--- src/rtl/legv8_ctrl_pkg.sv ---
// Shared definitions for the LEGv8 multi-cycle control sequencer:
// opcode patterns, ALU function and PC-select codes, the control word
// field layout, FSM states and a one-hot-free opcode classifier.
package legv8_ctrl_pkg;

  // 11-bit opcodes (IR[31:21])
  localparam logic [10:0] OPC_ADD  = 11'b10001011000;
  localparam logic [10:0] OPC_SUB  = 11'b11001011000;
  localparam logic [10:0] OPC_AND  = 11'b10001010000;
  localparam logic [10:0] OPC_ORR  = 11'b10101010000;
  localparam logic [10:0] OPC_EOR  = 11'b11001010000;
  localparam logic [10:0] OPC_ADDS = 11'b10101011000;
  localparam logic [10:0] OPC_SUBS = 11'b11101011000;
  localparam logic [10:0] OPC_LSL  = 11'b11010011011;
  localparam logic [10:0] OPC_LSR  = 11'b11010011010;
  localparam logic [10:0] OPC_STUR = 11'b11111000000;
  localparam logic [10:0] OPC_LDUR = 11'b11111000010;
  localparam logic [10:0] OPC_BR   = 11'b11010110000;
  // 10-bit opcodes (IR[31:22])
  localparam logic [9:0]  OPC_ADDI = 10'b1001000100;
  localparam logic [9:0]  OPC_SUBI = 10'b1101000100;
  // 8-bit opcodes (IR[31:24])
  localparam logic [7:0]  OPC_CBZ  = 8'b10110100;
  localparam logic [7:0]  OPC_CBNZ = 8'b10110101;
  // 6-bit opcode (IR[31:26])
  localparam logic [5:0]  OPC_B    = 6'b000101;

  // ALU function select
  localparam logic [4:0] FS_AND   = 5'b00000;
  localparam logic [4:0] FS_OR    = 5'b00100;
  localparam logic [4:0] FS_ADD   = 5'b01000;
  localparam logic [4:0] FS_SUB   = 5'b01001;
  localparam logic [4:0] FS_XOR   = 5'b01100;
  localparam logic [4:0] FS_LSR   = 5'b10000;
  localparam logic [4:0] FS_LSL   = 5'b10100;
  localparam logic [4:0] FS_PASSB = 5'b11000;

  // Program counter update select
  localparam logic [1:0] PS_HOLD = 2'b00;
  localparam logic [1:0] PS_INC  = 2'b01;
  localparam logic [1:0] PS_ABS  = 2'b10;
  localparam logic [1:0] PS_REL  = 2'b11;

  // Control word, MSB first: PS[30:29] DA[28:24] SA[23:19] SB[18:14]
  // FS[13:9] regW[8] ramW[7] EN_MEM[6] EN_ALU[5] EN_B[4] EN_PC[3]
  // selB[2] PCsel[1] SL[0]
  typedef struct packed {
    logic [1:0] ps;
    logic [4:0] da;
    logic [4:0] sa;
    logic [4:0] sb;
    logic [4:0] fs;
    logic       regw;
    logic       ramw;
    logic       en_mem;
    logic       en_alu;
    logic       en_b;
    logic       en_pc;
    logic       selb;
    logic       pcsel;
    logic       sl;
  } cw_t;

  typedef enum logic [2:0] {
    S_FETCH     = 3'd0,
    S_DECODE    = 3'd1,
    S_EXECUTE   = 3'd2,
    S_WRITEBACK = 3'd3,
    S_HALT      = 3'd4
  } state_e;

  typedef enum logic [4:0] {
    OP_ADD, OP_SUB, OP_AND, OP_ORR, OP_EOR, OP_ADDS, OP_SUBS,
    OP_LSL, OP_LSR, OP_ADDI, OP_SUBI, OP_STUR, OP_LDUR,
    OP_B, OP_BR, OP_CBZ, OP_CBNZ, OP_ILLEGAL
  } op_e;

  // Longest opcode field wins; the shorter formats never alias an 11-bit one.
  function automatic op_e decode_op(input logic [31:0] ir);
    op_e op;
    op = OP_ILLEGAL;
    case (ir[31:21])
      OPC_ADD:  op = OP_ADD;
      OPC_SUB:  op = OP_SUB;
      OPC_AND:  op = OP_AND;
      OPC_ORR:  op = OP_ORR;
      OPC_EOR:  op = OP_EOR;
      OPC_ADDS: op = OP_ADDS;
      OPC_SUBS: op = OP_SUBS;
      OPC_LSL:  op = OP_LSL;
      OPC_LSR:  op = OP_LSR;
      OPC_STUR: op = OP_STUR;
      OPC_LDUR: op = OP_LDUR;
      OPC_BR:   op = OP_BR;
      default: begin
        if (ir[31:22] == OPC_ADDI)      op = OP_ADDI;
        else if (ir[31:22] == OPC_SUBI) op = OP_SUBI;
        else if (ir[31:24] == OPC_CBZ)  op = OP_CBZ;
        else if (ir[31:24] == OPC_CBNZ) op = OP_CBNZ;
        else if (ir[31:26] == OPC_B)    op = OP_B;
        else                            op = OP_ILLEGAL;
      end
    endcase
    return op;
  endfunction

  // ALU operation for the arithmetic/logic/shift group.
  function automatic logic [4:0] alu_fs(input op_e op);
    logic [4:0] fs;
    fs = FS_ADD;
    case (op)
      OP_AND:                  fs = FS_AND;
      OP_ORR:                  fs = FS_OR;
      OP_EOR:                  fs = FS_XOR;
      OP_SUB, OP_SUBS, OP_SUBI: fs = FS_SUB;
      OP_LSL:                  fs = FS_LSL;
      OP_LSR:                  fs = FS_LSR;
      default:                 fs = FS_ADD;
    endcase
    return fs;
  endfunction

endpackage

--- src/rtl/legv8_imm_gen.sv ---
// Immediate generator: picks the constant field out of the instruction
// register by format and extends it to the datapath width.
module legv8_imm_gen
  import legv8_ctrl_pkg::*;
#(
  parameter int INSTR_W = 32,
  parameter int K_W     = 64
) (
  input  logic [INSTR_W-1:0] i_ir,
  output logic [K_W-1:0]     o_k
);

  op_e w_op;

  assign w_op = decode_op(i_ir);

  // Shift amounts and imm12 are unsigned; memory and branch offsets are signed.
  always_comb begin
    o_k = '0;
    case (w_op)
      OP_LSL, OP_LSR:   o_k = {{(K_W-6){1'b0}}, i_ir[15:10]};
      OP_ADDI, OP_SUBI: o_k = {{(K_W-12){1'b0}}, i_ir[21:10]};
      OP_STUR, OP_LDUR: o_k = {{(K_W-9){i_ir[20]}}, i_ir[20:12]};
      OP_B:             o_k = {{(K_W-26){i_ir[25]}}, i_ir[25:0]};
      OP_CBZ, OP_CBNZ:  o_k = {{(K_W-19){i_ir[23]}}, i_ir[23:5]};
      default:          o_k = '0;
    endcase
  end

endmodule

--- src/rtl/legv8_control_sequencer.sv ---
// Multi-cycle LEGv8 control unit: fetches an instruction into IR, decodes
// it, and drives the datapath control word and constant K through
// FETCH / DECODE / EXECUTE / WRITEBACK. Unknown opcodes halt the sequencer
// with a sticky illegal flag until reset.
module legv8_control_sequencer
  import legv8_ctrl_pkg::*;
#(
  parameter int INSTR_W = 32,
  parameter int K_W     = 64,
  parameter int CW_W    = 31
) (
  input  logic               clock,
  input  logic               reset,
  input  logic               instr_valid,
  input  logic [INSTR_W-1:0] instr,
  output logic               fetch_req,
  input  logic [4:0]         status,
  output logic [CW_W-1:0]    controlWord,
  output logic [K_W-1:0]     K,
  output logic               illegal,
  output logic [1:0]         state_dbg
);

  state_e             r_state;
  state_e             w_next;
  logic [INSTR_W-1:0] r_ir;
  logic               r_illegal;

  op_e                w_op;
  cw_t                w_cw;
  logic               w_fetch;
  logic               w_k_en;
  logic               w_taken;
  logic [K_W-1:0]     w_imm;
  logic [4:0]         w_rd;
  logic [4:0]         w_rn;
  logic [4:0]         w_rm;
  logic               w_status_unused;

  assign w_op  = decode_op(r_ir);
  assign w_rd  = r_ir[4:0];
  assign w_rn  = r_ir[9:5];
  assign w_rm  = r_ir[20:16];

  // Only the live zero flag steers CBZ/CBNZ; the other flags are not needed here.
  assign w_status_unused = ^status[4:1];
  assign w_taken = (w_op == OP_CBZ) ? status[0] : ~status[0];

  legv8_imm_gen #(
    .INSTR_W (INSTR_W),
    .K_W     (K_W)
  ) u_imm_gen (
    .i_ir (r_ir),
    .o_k  (w_imm)
  );

  // State, instruction register and sticky illegal flag.
  always_ff @(posedge clock) begin
    if (!reset) begin
      r_state   <= S_FETCH;
      r_ir      <= '0;
      r_illegal <= 1'b0;
    end else begin
      r_state <= w_next;
      if (r_state == S_FETCH && instr_valid) begin
        r_ir <= instr;
      end
      if (r_state == S_DECODE && w_op == OP_ILLEGAL) begin
        r_illegal <= 1'b1;
      end
    end
  end

  // Next-state and per-state control word; every field defaults to zero.
  always_comb begin
    w_next  = r_state;
    w_cw    = '0;
    w_fetch = 1'b0;
    w_k_en  = 1'b0;
    case (r_state)
      S_FETCH: begin
        w_fetch = 1'b1;
        if (instr_valid) begin
          w_next = S_DECODE;
        end
      end
      S_DECODE: begin
        w_next = (w_op == OP_ILLEGAL) ? S_HALT : S_EXECUTE;
      end
      S_EXECUTE: begin
        w_k_en = 1'b1;
        w_next = (w_op == OP_LDUR) ? S_WRITEBACK : S_FETCH;
        case (w_op)
          OP_ADD, OP_SUB, OP_AND, OP_ORR, OP_EOR, OP_ADDS, OP_SUBS,
          OP_LSL, OP_LSR, OP_ADDI, OP_SUBI: begin
            w_cw.ps     = PS_INC;
            w_cw.da     = w_rd;
            w_cw.sa     = w_rn;
            w_cw.sb     = (w_op == OP_ADDI || w_op == OP_SUBI) ? 5'd0 : w_rm;
            w_cw.fs     = alu_fs(w_op);
            w_cw.selb   = (w_op == OP_LSL || w_op == OP_LSR ||
                           w_op == OP_ADDI || w_op == OP_SUBI);
            w_cw.sl     = (w_op == OP_ADDS || w_op == OP_SUBS);
            w_cw.en_alu = 1'b1;
            w_cw.regw   = 1'b1;
          end
          OP_STUR: begin
            // Address = Rn + imm9 through the ALU; store data comes from Rt on B.
            w_cw.ps   = PS_INC;
            w_cw.sa   = w_rn;
            w_cw.sb   = w_rd;
            w_cw.fs   = FS_ADD;
            w_cw.selb = 1'b1;
            w_cw.ramw = 1'b1;
          end
          OP_LDUR: begin
            // Address phase only; PC holds until the load is written back.
            w_cw.ps   = PS_HOLD;
            w_cw.sa   = w_rn;
            w_cw.fs   = FS_ADD;
            w_cw.selb = 1'b1;
          end
          OP_B: begin
            w_cw.ps    = PS_REL;
            w_cw.pcsel = 1'b1;
          end
          OP_BR: begin
            w_cw.ps = PS_ABS;
            w_cw.sa = w_rn;
          end
          OP_CBZ, OP_CBNZ: begin
            w_cw.ps    = w_taken ? PS_REL : PS_INC;
            w_cw.sb    = w_rd;
            w_cw.fs    = FS_PASSB;
            w_cw.pcsel = 1'b1;
          end
          default: w_cw = '0;
        endcase
      end
      S_WRITEBACK: begin
        // Same address controls as the LDUR execute cycle, now committing the load.
        w_k_en      = 1'b1;
        w_next      = S_FETCH;
        w_cw.ps     = PS_INC;
        w_cw.da     = w_rd;
        w_cw.sa     = w_rn;
        w_cw.fs     = FS_ADD;
        w_cw.selb   = 1'b1;
        w_cw.en_mem = 1'b1;
        w_cw.regw   = 1'b1;
      end
      S_HALT: begin
        w_next = S_HALT;
      end
      default: begin
        w_next = S_FETCH;
      end
    endcase
  end

  // While reset is low nothing may be written and the PC must hold.
  assign controlWord = reset ? w_cw : '0;
  assign K           = (reset && w_k_en) ? w_imm : '0;
  assign fetch_req   = reset & w_fetch;
  assign illegal     = r_illegal;
  assign state_dbg   = (r_state == S_HALT) ? 2'd3 : r_state[1:0];

endmodule
--- config.mk ---
export PLATFORM = ihp-sg13g2
export DESIGN_NAME = legv8_control_sequencer
export DESIGN_NICKNAME = d
export VERILOG_FILES = /design/src/rtl/legv8_ctrl_pkg.sv /design/src/rtl/legv8_imm_gen.sv /design/src/rtl/legv8_control_sequencer.sv
export SDC_FILE = /design/constraint.sdc
export NUM_CORES = 1
export LEC_CHECK = 0
export ABC_AREA = 1
export BUFFER_PORTS_ARGS = -buffer_cell sg13g2_buf_2
export CAP_MARGIN = 20
export CORE_ASPECT_RATIO = 0.7
export CORE_MARGIN = 17
export CORE_UTILIZATION = 35
export DETAILED_ROUTE_END_ITERATION = 10
export MAX_ROUTING_LAYER = Metal4
export PLACE_DENSITY_LB_ADDON = 0.08
export RECOVER_POWER = 25
export SETUP_SLACK_MARGIN = 0.3
export SLEW_MARGIN = 0
export SYNTH_ARGS = -nofsm -noshare
export SYNTH_HDL_FRONTEND = slang
export SYNTH_HIERARCHICAL = 1
export SYNTH_SLANG_ARGS = --single-unit
--- constraint.sdc ---
create_clock -name clock -period 1.7 [get_ports clock]
set_input_delay 0.34 -clock clock [delete_from_list [all_inputs] [get_ports clock]]
set_output_delay 0.34 -clock clock [all_outputs]
set_load 0.05 [all_outputs]
Yosys cells after proc, flatten, opt, wreduce, memory -nomap -nowiden

Memories as Yosys holds them, arrays and structs flattened.
Index checks and enable logic that the tools add are counted.

Register bits: 36
ROM bits: 64
Bits of input ports: 40
Output and inout bits: 99
Memories: 1

Equality and inequality tests: 39
Mux-type cells: 38
Bitwise gates (word level): 2
Reduce and logical (&&, ||, !) cells: 20

Memory list:

| name            | words | bits a word | rd ports | clocked after memory_dff | write ports | RTL line              | text |
|---|---|---|---|---|---|---|---|
| (no name shown) | 16    | 4           | 1        | 0                        | 0           | legv8_ctrl_pkg.sv:111 | `case (op)` |

Operators by type and width:

| operator                                      | number |
|---|---|
| case mux 64 bit (5 select lines)              | 1 |
| == test 11 bit, second input constant         | 12 |
| 2-to-1 mux 64 bit                             | 1 |
| case mux 5 bit (12 select lines)              | 1 |
| 2-to-1 mux 5 bit                              | 10 |
| == test 5 x 4 -> 1 bit, second input constant | 8 |
| 2-to-1 mux 31 bit                             | 1 |
| case mux 12 bit (2 select lines)              | 1 |
| == test 10 bit, second input constant         | 2 |
| == test 5 x 3 -> 1 bit, second input constant | 4 |
| == test 8 bit, second input constant          | 2 |
| case mux 5 bit (3 select lines)               | 1 |
| OR reduction 14 bit                           | 1 |
| case mux 3 bit (4 select lines)               | 1 |
| case mux 6 bit (2 select lines)               | 1 |
| OR reduction 12 bit                           | 1 |
| OR reduction 11 bit                           | 1 |
| == test 5 x 2 -> 1 bit, second input constant | 2 |
| == test 5 bit, second input constant          | 2 |
| case mux 5 bit (2 select lines)               | 1 |
| OR reduction 2 bit                            | 5 |
| 2-to-1 mux 1 bit                              | 9 |
| 2-to-1 mux 3 bit                              | 3 |
| 2-to-1 mux 2 bit                              | 4 |
| 15 further kinds                              | 24 |

Longest topological paths before layout

Word-level depth: 14
Gate-level depth with buffers: 13
Depth with buffers taken out: 13

Hierarchy

The synthesis kept the hierarchy.

Modules (own cells, without submodules):

| module                  | instances | cells each | area an instance (um2) |
|---|---|---|---|
| legv8_control_sequencer | 1         | 394        | 4,795.5 |
| legv8_imm_gen           | 1         | 207        | 1,660.2 |

Worst setup path before layout

Ideal clock, no wire load.

Kind: input-to-output
From: input reset
To: output controlWord[24]
Data arrival time: 1.582 ns
Required time: 1.360 ns
Path slack: -0.222 ns
Cell stages on the path: 7
Path buffers: 1
Cell sequence: buf_2 -> inv_2 -> nor3_1 -> inv_2 -> nor2_1 -> nor2_2 -> nor2_1

Cells in the longest elaborated chain, start to end: 1

RTL lines:

| item               | RTL line                       | text |
|---|---|---|
| start: declaration | legv8_control_sequencer.sv:13  | `input logic reset,` |
| 2-to-1 mux 31 bit  | legv8_control_sequencer.sv:162 | `assign controlWord = reset ? w_cw : '0;` |
| end: declaration   | legv8_control_sequencer.sv:18  | `output logic [CW_W-1:0] controlWord,` |

Every way passes these cells.

Worst setup path after layout

From: register r_ir[29]
To: output controlWord[12]

Cells in the longest elaborated chain, start to end: 12
Elaborated cells between the ends (all ways): 46
Classes of those cells: eq/ne: 31; mux: 10; reduce/logical: 4; memory: 1

RTL lines:

| item                                                   | RTL line                       | text |
|---|---|---|
| start: declaration                                     | legv8_control_sequencer.sv:26  | `logic [INSTR_W-1:0] r_ir;` |
| start signal: assignment                               | legv8_control_sequencer.sv:66  | `r_ir <= instr;` |
| == test 6 x 3 -> 1 bit                                 | legv8_ctrl_pkg.sv:100          | `else if (ir[31:26] == OPC_B) op = OP_B;` |
| 2-to-1 mux 5 bit                                       | legv8_ctrl_pkg.sv:100          |  |
| 2-to-1 mux 5 bit                                       | legv8_ctrl_pkg.sv:99           | `else if (ir[31:24] == OPC_CBNZ) op = OP_CBNZ;` |
| 2-to-1 mux 5 bit                                       | legv8_ctrl_pkg.sv:98           | `else if (ir[31:24] == OPC_CBZ) op = OP_CBZ;` |
| 2-to-1 mux 5 bit                                       | legv8_ctrl_pkg.sv:97           | `else if (ir[31:22] == OPC_SUBI) op = OP_SUBI;` |
| 2-to-1 mux 5 bit                                       | legv8_ctrl_pkg.sv:96           | `if (ir[31:22] == OPC_ADDI) op = OP_ADDI;` |
| case mux 5 bit (12 select lines) (*)                   | legv8_ctrl_pkg.sv:82           | `case (ir[31:21])` |
| memory read (16 x 4 bit), or another cell as far along | --                             |  |
| 2-to-1 mux 5 bit, or another cell as far along         | legv8_ctrl_pkg.sv:111          |  |
| case mux 5 bit (3 select lines) (*)                    | legv8_control_sequencer.sv:93  | `case (w_op)` |
| case mux 6 bit (2 select lines) (*)                    | legv8_control_sequencer.sv:80  | `case (r_state)` |
| 2-to-1 mux 31 bit (*)                                  | legv8_control_sequencer.sv:162 |  |

Mark *: on every way between the ends. The rest lies on a longest branch, timed or not.

==> reports/metrics.csv <==
stage;metric;value;unit
die;tapCellCount;0;
min_path;min_path_type;reg2reg;
yosys;synth_seq_area_share;0.273;
power;leakagePower;0.516;µW
clocking;cts.sinks;36;
setup_path;cp-start-kind;flip-flop;
cells_and_area;area_delta_synth_final;79.0;%
die;die_h;148;µm
timing;post-route-period-util;1.13;
min_path;whs_path_depth;2;
timing;rsz0062_at_grt;true;
yosys;yosysWarnings;4;
cells_and_area;layout_common_cells;117 x buf_8, 100 x buf_1, 66 x nor2b_2, 65 x nand3_1, 65 x buf_2;
min_path;whs_endpoint;illegal$_SDFFE_PN0P_;
global_routing;grt_util_metal2;0.221;
routing;post_drt_wl_per_cell;23.5;µm
setup_path;r2r-end;illegal$_SDFFE_PN0P_;
job;max-cap-violations;0;
timing;fmaxAchievable;522;MHz
power;p_per_area;214;mW/mm²
setup_path;cp_cell_sequence;buf_2 > nand2_2 > nor2_2 > nand2_2 > buf_8 > nor3_2 > nor2_1 > nand2_1 > nor2_2 > nand3b_1 > nand2_1 > nand2_1 > a21oi_2 > buf_8;
clocking;cts_buffers;9;
clocking;cts_buffer_depth;2;
routing;wl_metal3;9310;µm
cells_and_area;nFillCells;920;
global_routing;grt_overflow;0;
global_routing;grt_use_metal3;0.154;
global_routing;busiest_layer;Metal2;
yosys;ys_ff_latch;36;
setup_path;reg2reg_depth;18;
cells_and_area;final_area;0.0116;mm²
cells_and_area;nNetsFinal;915;
routing;drc;0;
timing;min_period;1910;ps
clocking;cts_tree;done;
die;ios;139;
routing;first_pass_iters;4;
setup_path;reg2reg_from;r_ir[23]$_SDFFE_PN0P_;
placed_design;place_area;0.00856;mm²
setup_path;crit_path_max_incr_delay;210;ps
routing;via_count;4620;
setup_path;crit_family;simple AND/OR/NAND/NOR gates;
yosys;yosys-top-cells-area;dfrbpq_1 27%, nor2b_1 9.3%, nand3_1 9.1%;
global_routing;grt_pass1_vias;4764;
clocking;cts_hold_buf;0;
clocking;clk_latency;170;ps
clocking;cts_max_level;3;
placed_design;dp_slack;-4.95;ps
routing;metal2_length;10800;µm
global_routing;antenna_found_initial;0;
yosys;ys_types;28;
routing;wl_metal4;498;µm
cells_and_area;drive_above_1_share;0.475;
setup_path;cpMostUsedCell;nand2_1;
cells_and_area;n_antenna_cell;0;
die;dieArea;0.0290;mm²
placed_design;port_buffers;131;
timing;finClkSkew;4.21;ps
yosys;netlist_instances;601;
routing;totalWireLength;20600;µm
cells_and_area;multi_input_area;0.00434;mm²
timing;finalHoldViolCount;0;
min_path;min_from;illegal$_SDFFE_PN0P_;
timing;timing.final.ws_setup;-214;ps
cells_and_area;seq_area;0.00178;mm²
routing;drt_iter0_markers;296;
cells_and_area;layout_commonest_cell;buf_8;
die;core_area;0.0177;mm²
routing;viasPerCell;5.25;
die;die_x;196;µm
timing;finalSetupViolCount;84;
timing;final_max_slew_viol_count;0;
global_routing;grt_usage;0.128;
status;violations;negative setup slack;
global_routing;grt_max_degree;9;
global_routing;grtUsagemetal4;0;
yosys;synth_top_cell_area_share;0.273;
routing;antenna_left;0;
yosys;synth_area_leader_cell;dfrbpq_1;
timing;fanout_violations;0;
die;rows;29;
status;status;complete, but fails checks;
setup_path;cp.arrival;1570;ps
die;initial_core_util;0.364;
timing;tightest_slew;251;ps
setup_path;r2r_slack;40;ps
clocking;clkTransAtPathRegs;30;ps
placed_design;hpwl;15300;µm
setup_path;critical_path_class;reg2out;
timing;hold_ws;290;ps
yosys;avgSynthCellArea;10.7;µm²
setup_path;critPathSlowestCell;dfrbpq_2;
setup_path;cp_num_buf_inv;3;
timing;relSlewSlack;0.900;
power;peakVddDrop;3210;µV
clocking;cts_root_buf;buf_8;
placed_design;gp_congestion;0.676;
yosys;syn_area;0.00646;mm²
setup_path;required;1360;ps
setup_path;critPathMaxFanout;3;
timing;setup_tns;-5810;ps
global_routing;grt_pass1_wl;31000;µm
setup_path;end_kind;output pin;
placed_design;dpl.cell_count;795;
cells_and_area;instances_no_fill;880;
==> cell type report <==
| cell class | count | share of cell area |
|---|---|---|
| clock inverter | 4 | 0.00188 |
| multi-input combinational | 424 | 0.375 |
| tie | 39 | 0.0245 |
| clock buffer | 12 | 0.0203 |
| inverter | 72 | 0.0415 |
| sequential | 36 | 0.154 |
| timing repair buffer | 293 | 0.383 |
==> report_power, final <==
| group | total, µW | internal (µW) | switching [µW] |
|---|---|---|---|
| clock network | 670 | 415 | 255 |
| logic | 490 | 210 | 280 |
| registers | 1310 | 1250 | 65.6 |
| total | 2470 | 1870 | 601 |
==> worst max-delay path by stage <==
stage / startpoint / end / slack, ps / depth (start not counted)
6_report: r_ir[29]$_SDFFE_PN0P_ / controlWord[12] / -210 / 14
5_1_grt: r_ir[29]$_SDFFE_PN0P_ / controlWord[12] / -280 / 14
4_1_cts: r_ir[29]$_SDFFE_PN0P_ / controlWord[15] / -130 / 11
3_5_place_dp: r_ir[29]$_SDFFE_PN0P_ / controlWord[19] / -5 / 11
3_3_place_gp: r_ir[29]$_SDFFE_PN0P_ / controlWord[23] / -8 / 11
2_1_floorplan: r_ir[29]$_SDFFE_PN0P_ / K[26] / -30 / 9
==> worst reg2reg max path, delay by kind of cell (launching register included) <==
| family | cells | stage delay [ps] |
|---|---|---|
| AOI/OAI and AO/OA | 1 | 110 |
| buffers and inverters | 8 | 580 |
| DFF | 1 | 200 |
| and+or+nand+nor | 9 | 670 |
==> synth_stat cells, drive strengths merged <==
library cell,instances
buf,67
a21oi,46
and2,2
nand4,8
nor2,76
nor3,26
nor4,2
nand3b,1
nand3,65
inv,72
a21o,1
nand2,85
o21ai,44
dfrbpq,36
tiehi,1
nand2b,1
tielo,1
nor2b,67
==> repair_timing <==
item | CTS | global route
gates resized for setup | 267 | 63
setup buffers | 49 | 20
setup endpoints to repair | 94 | 95
pin swaps | 29 | 45
==> kinds of logic after synthesis <==
group | share of synthesized area
DFF | 0.273
and+or+nand+nor | 0.448
other | 0.00225
AOI/OAI and AO/OA | 0.129
buffers and inverters | 0.148
==> layer usage <==
| layer | up-vias | part of all wire |
|---|---|---|
| Metal1 | 2438 | - |
| Metal2 | 2089 | 0.53 |
| Metal3 | 93 | 0.45 |
| Metal4 | 0 | 0.024 |
| Metal5 | - | 0 |
==> sequential cells by signal, indices dropped and copies added (netlist names) <==
name,flops
r_ir,32
r_state,3
illegal,1
==> per-stage QoR <==
| step | util | total power (µW) |
|---|---|---|
| 2_1_floorplan | - | 1540 |
| 3_3_place_gp | 0.483 | 1680 |
| 3_5_place_dp | 0.483 | 1690 |
| 4_1_cts | 0.623 | 2460 |
| 5_1_grt | 0.652 | 2590 |
| 6_report | 0.652 | 2470 |
Note: power is estimated with default switching activity, not from simulation.
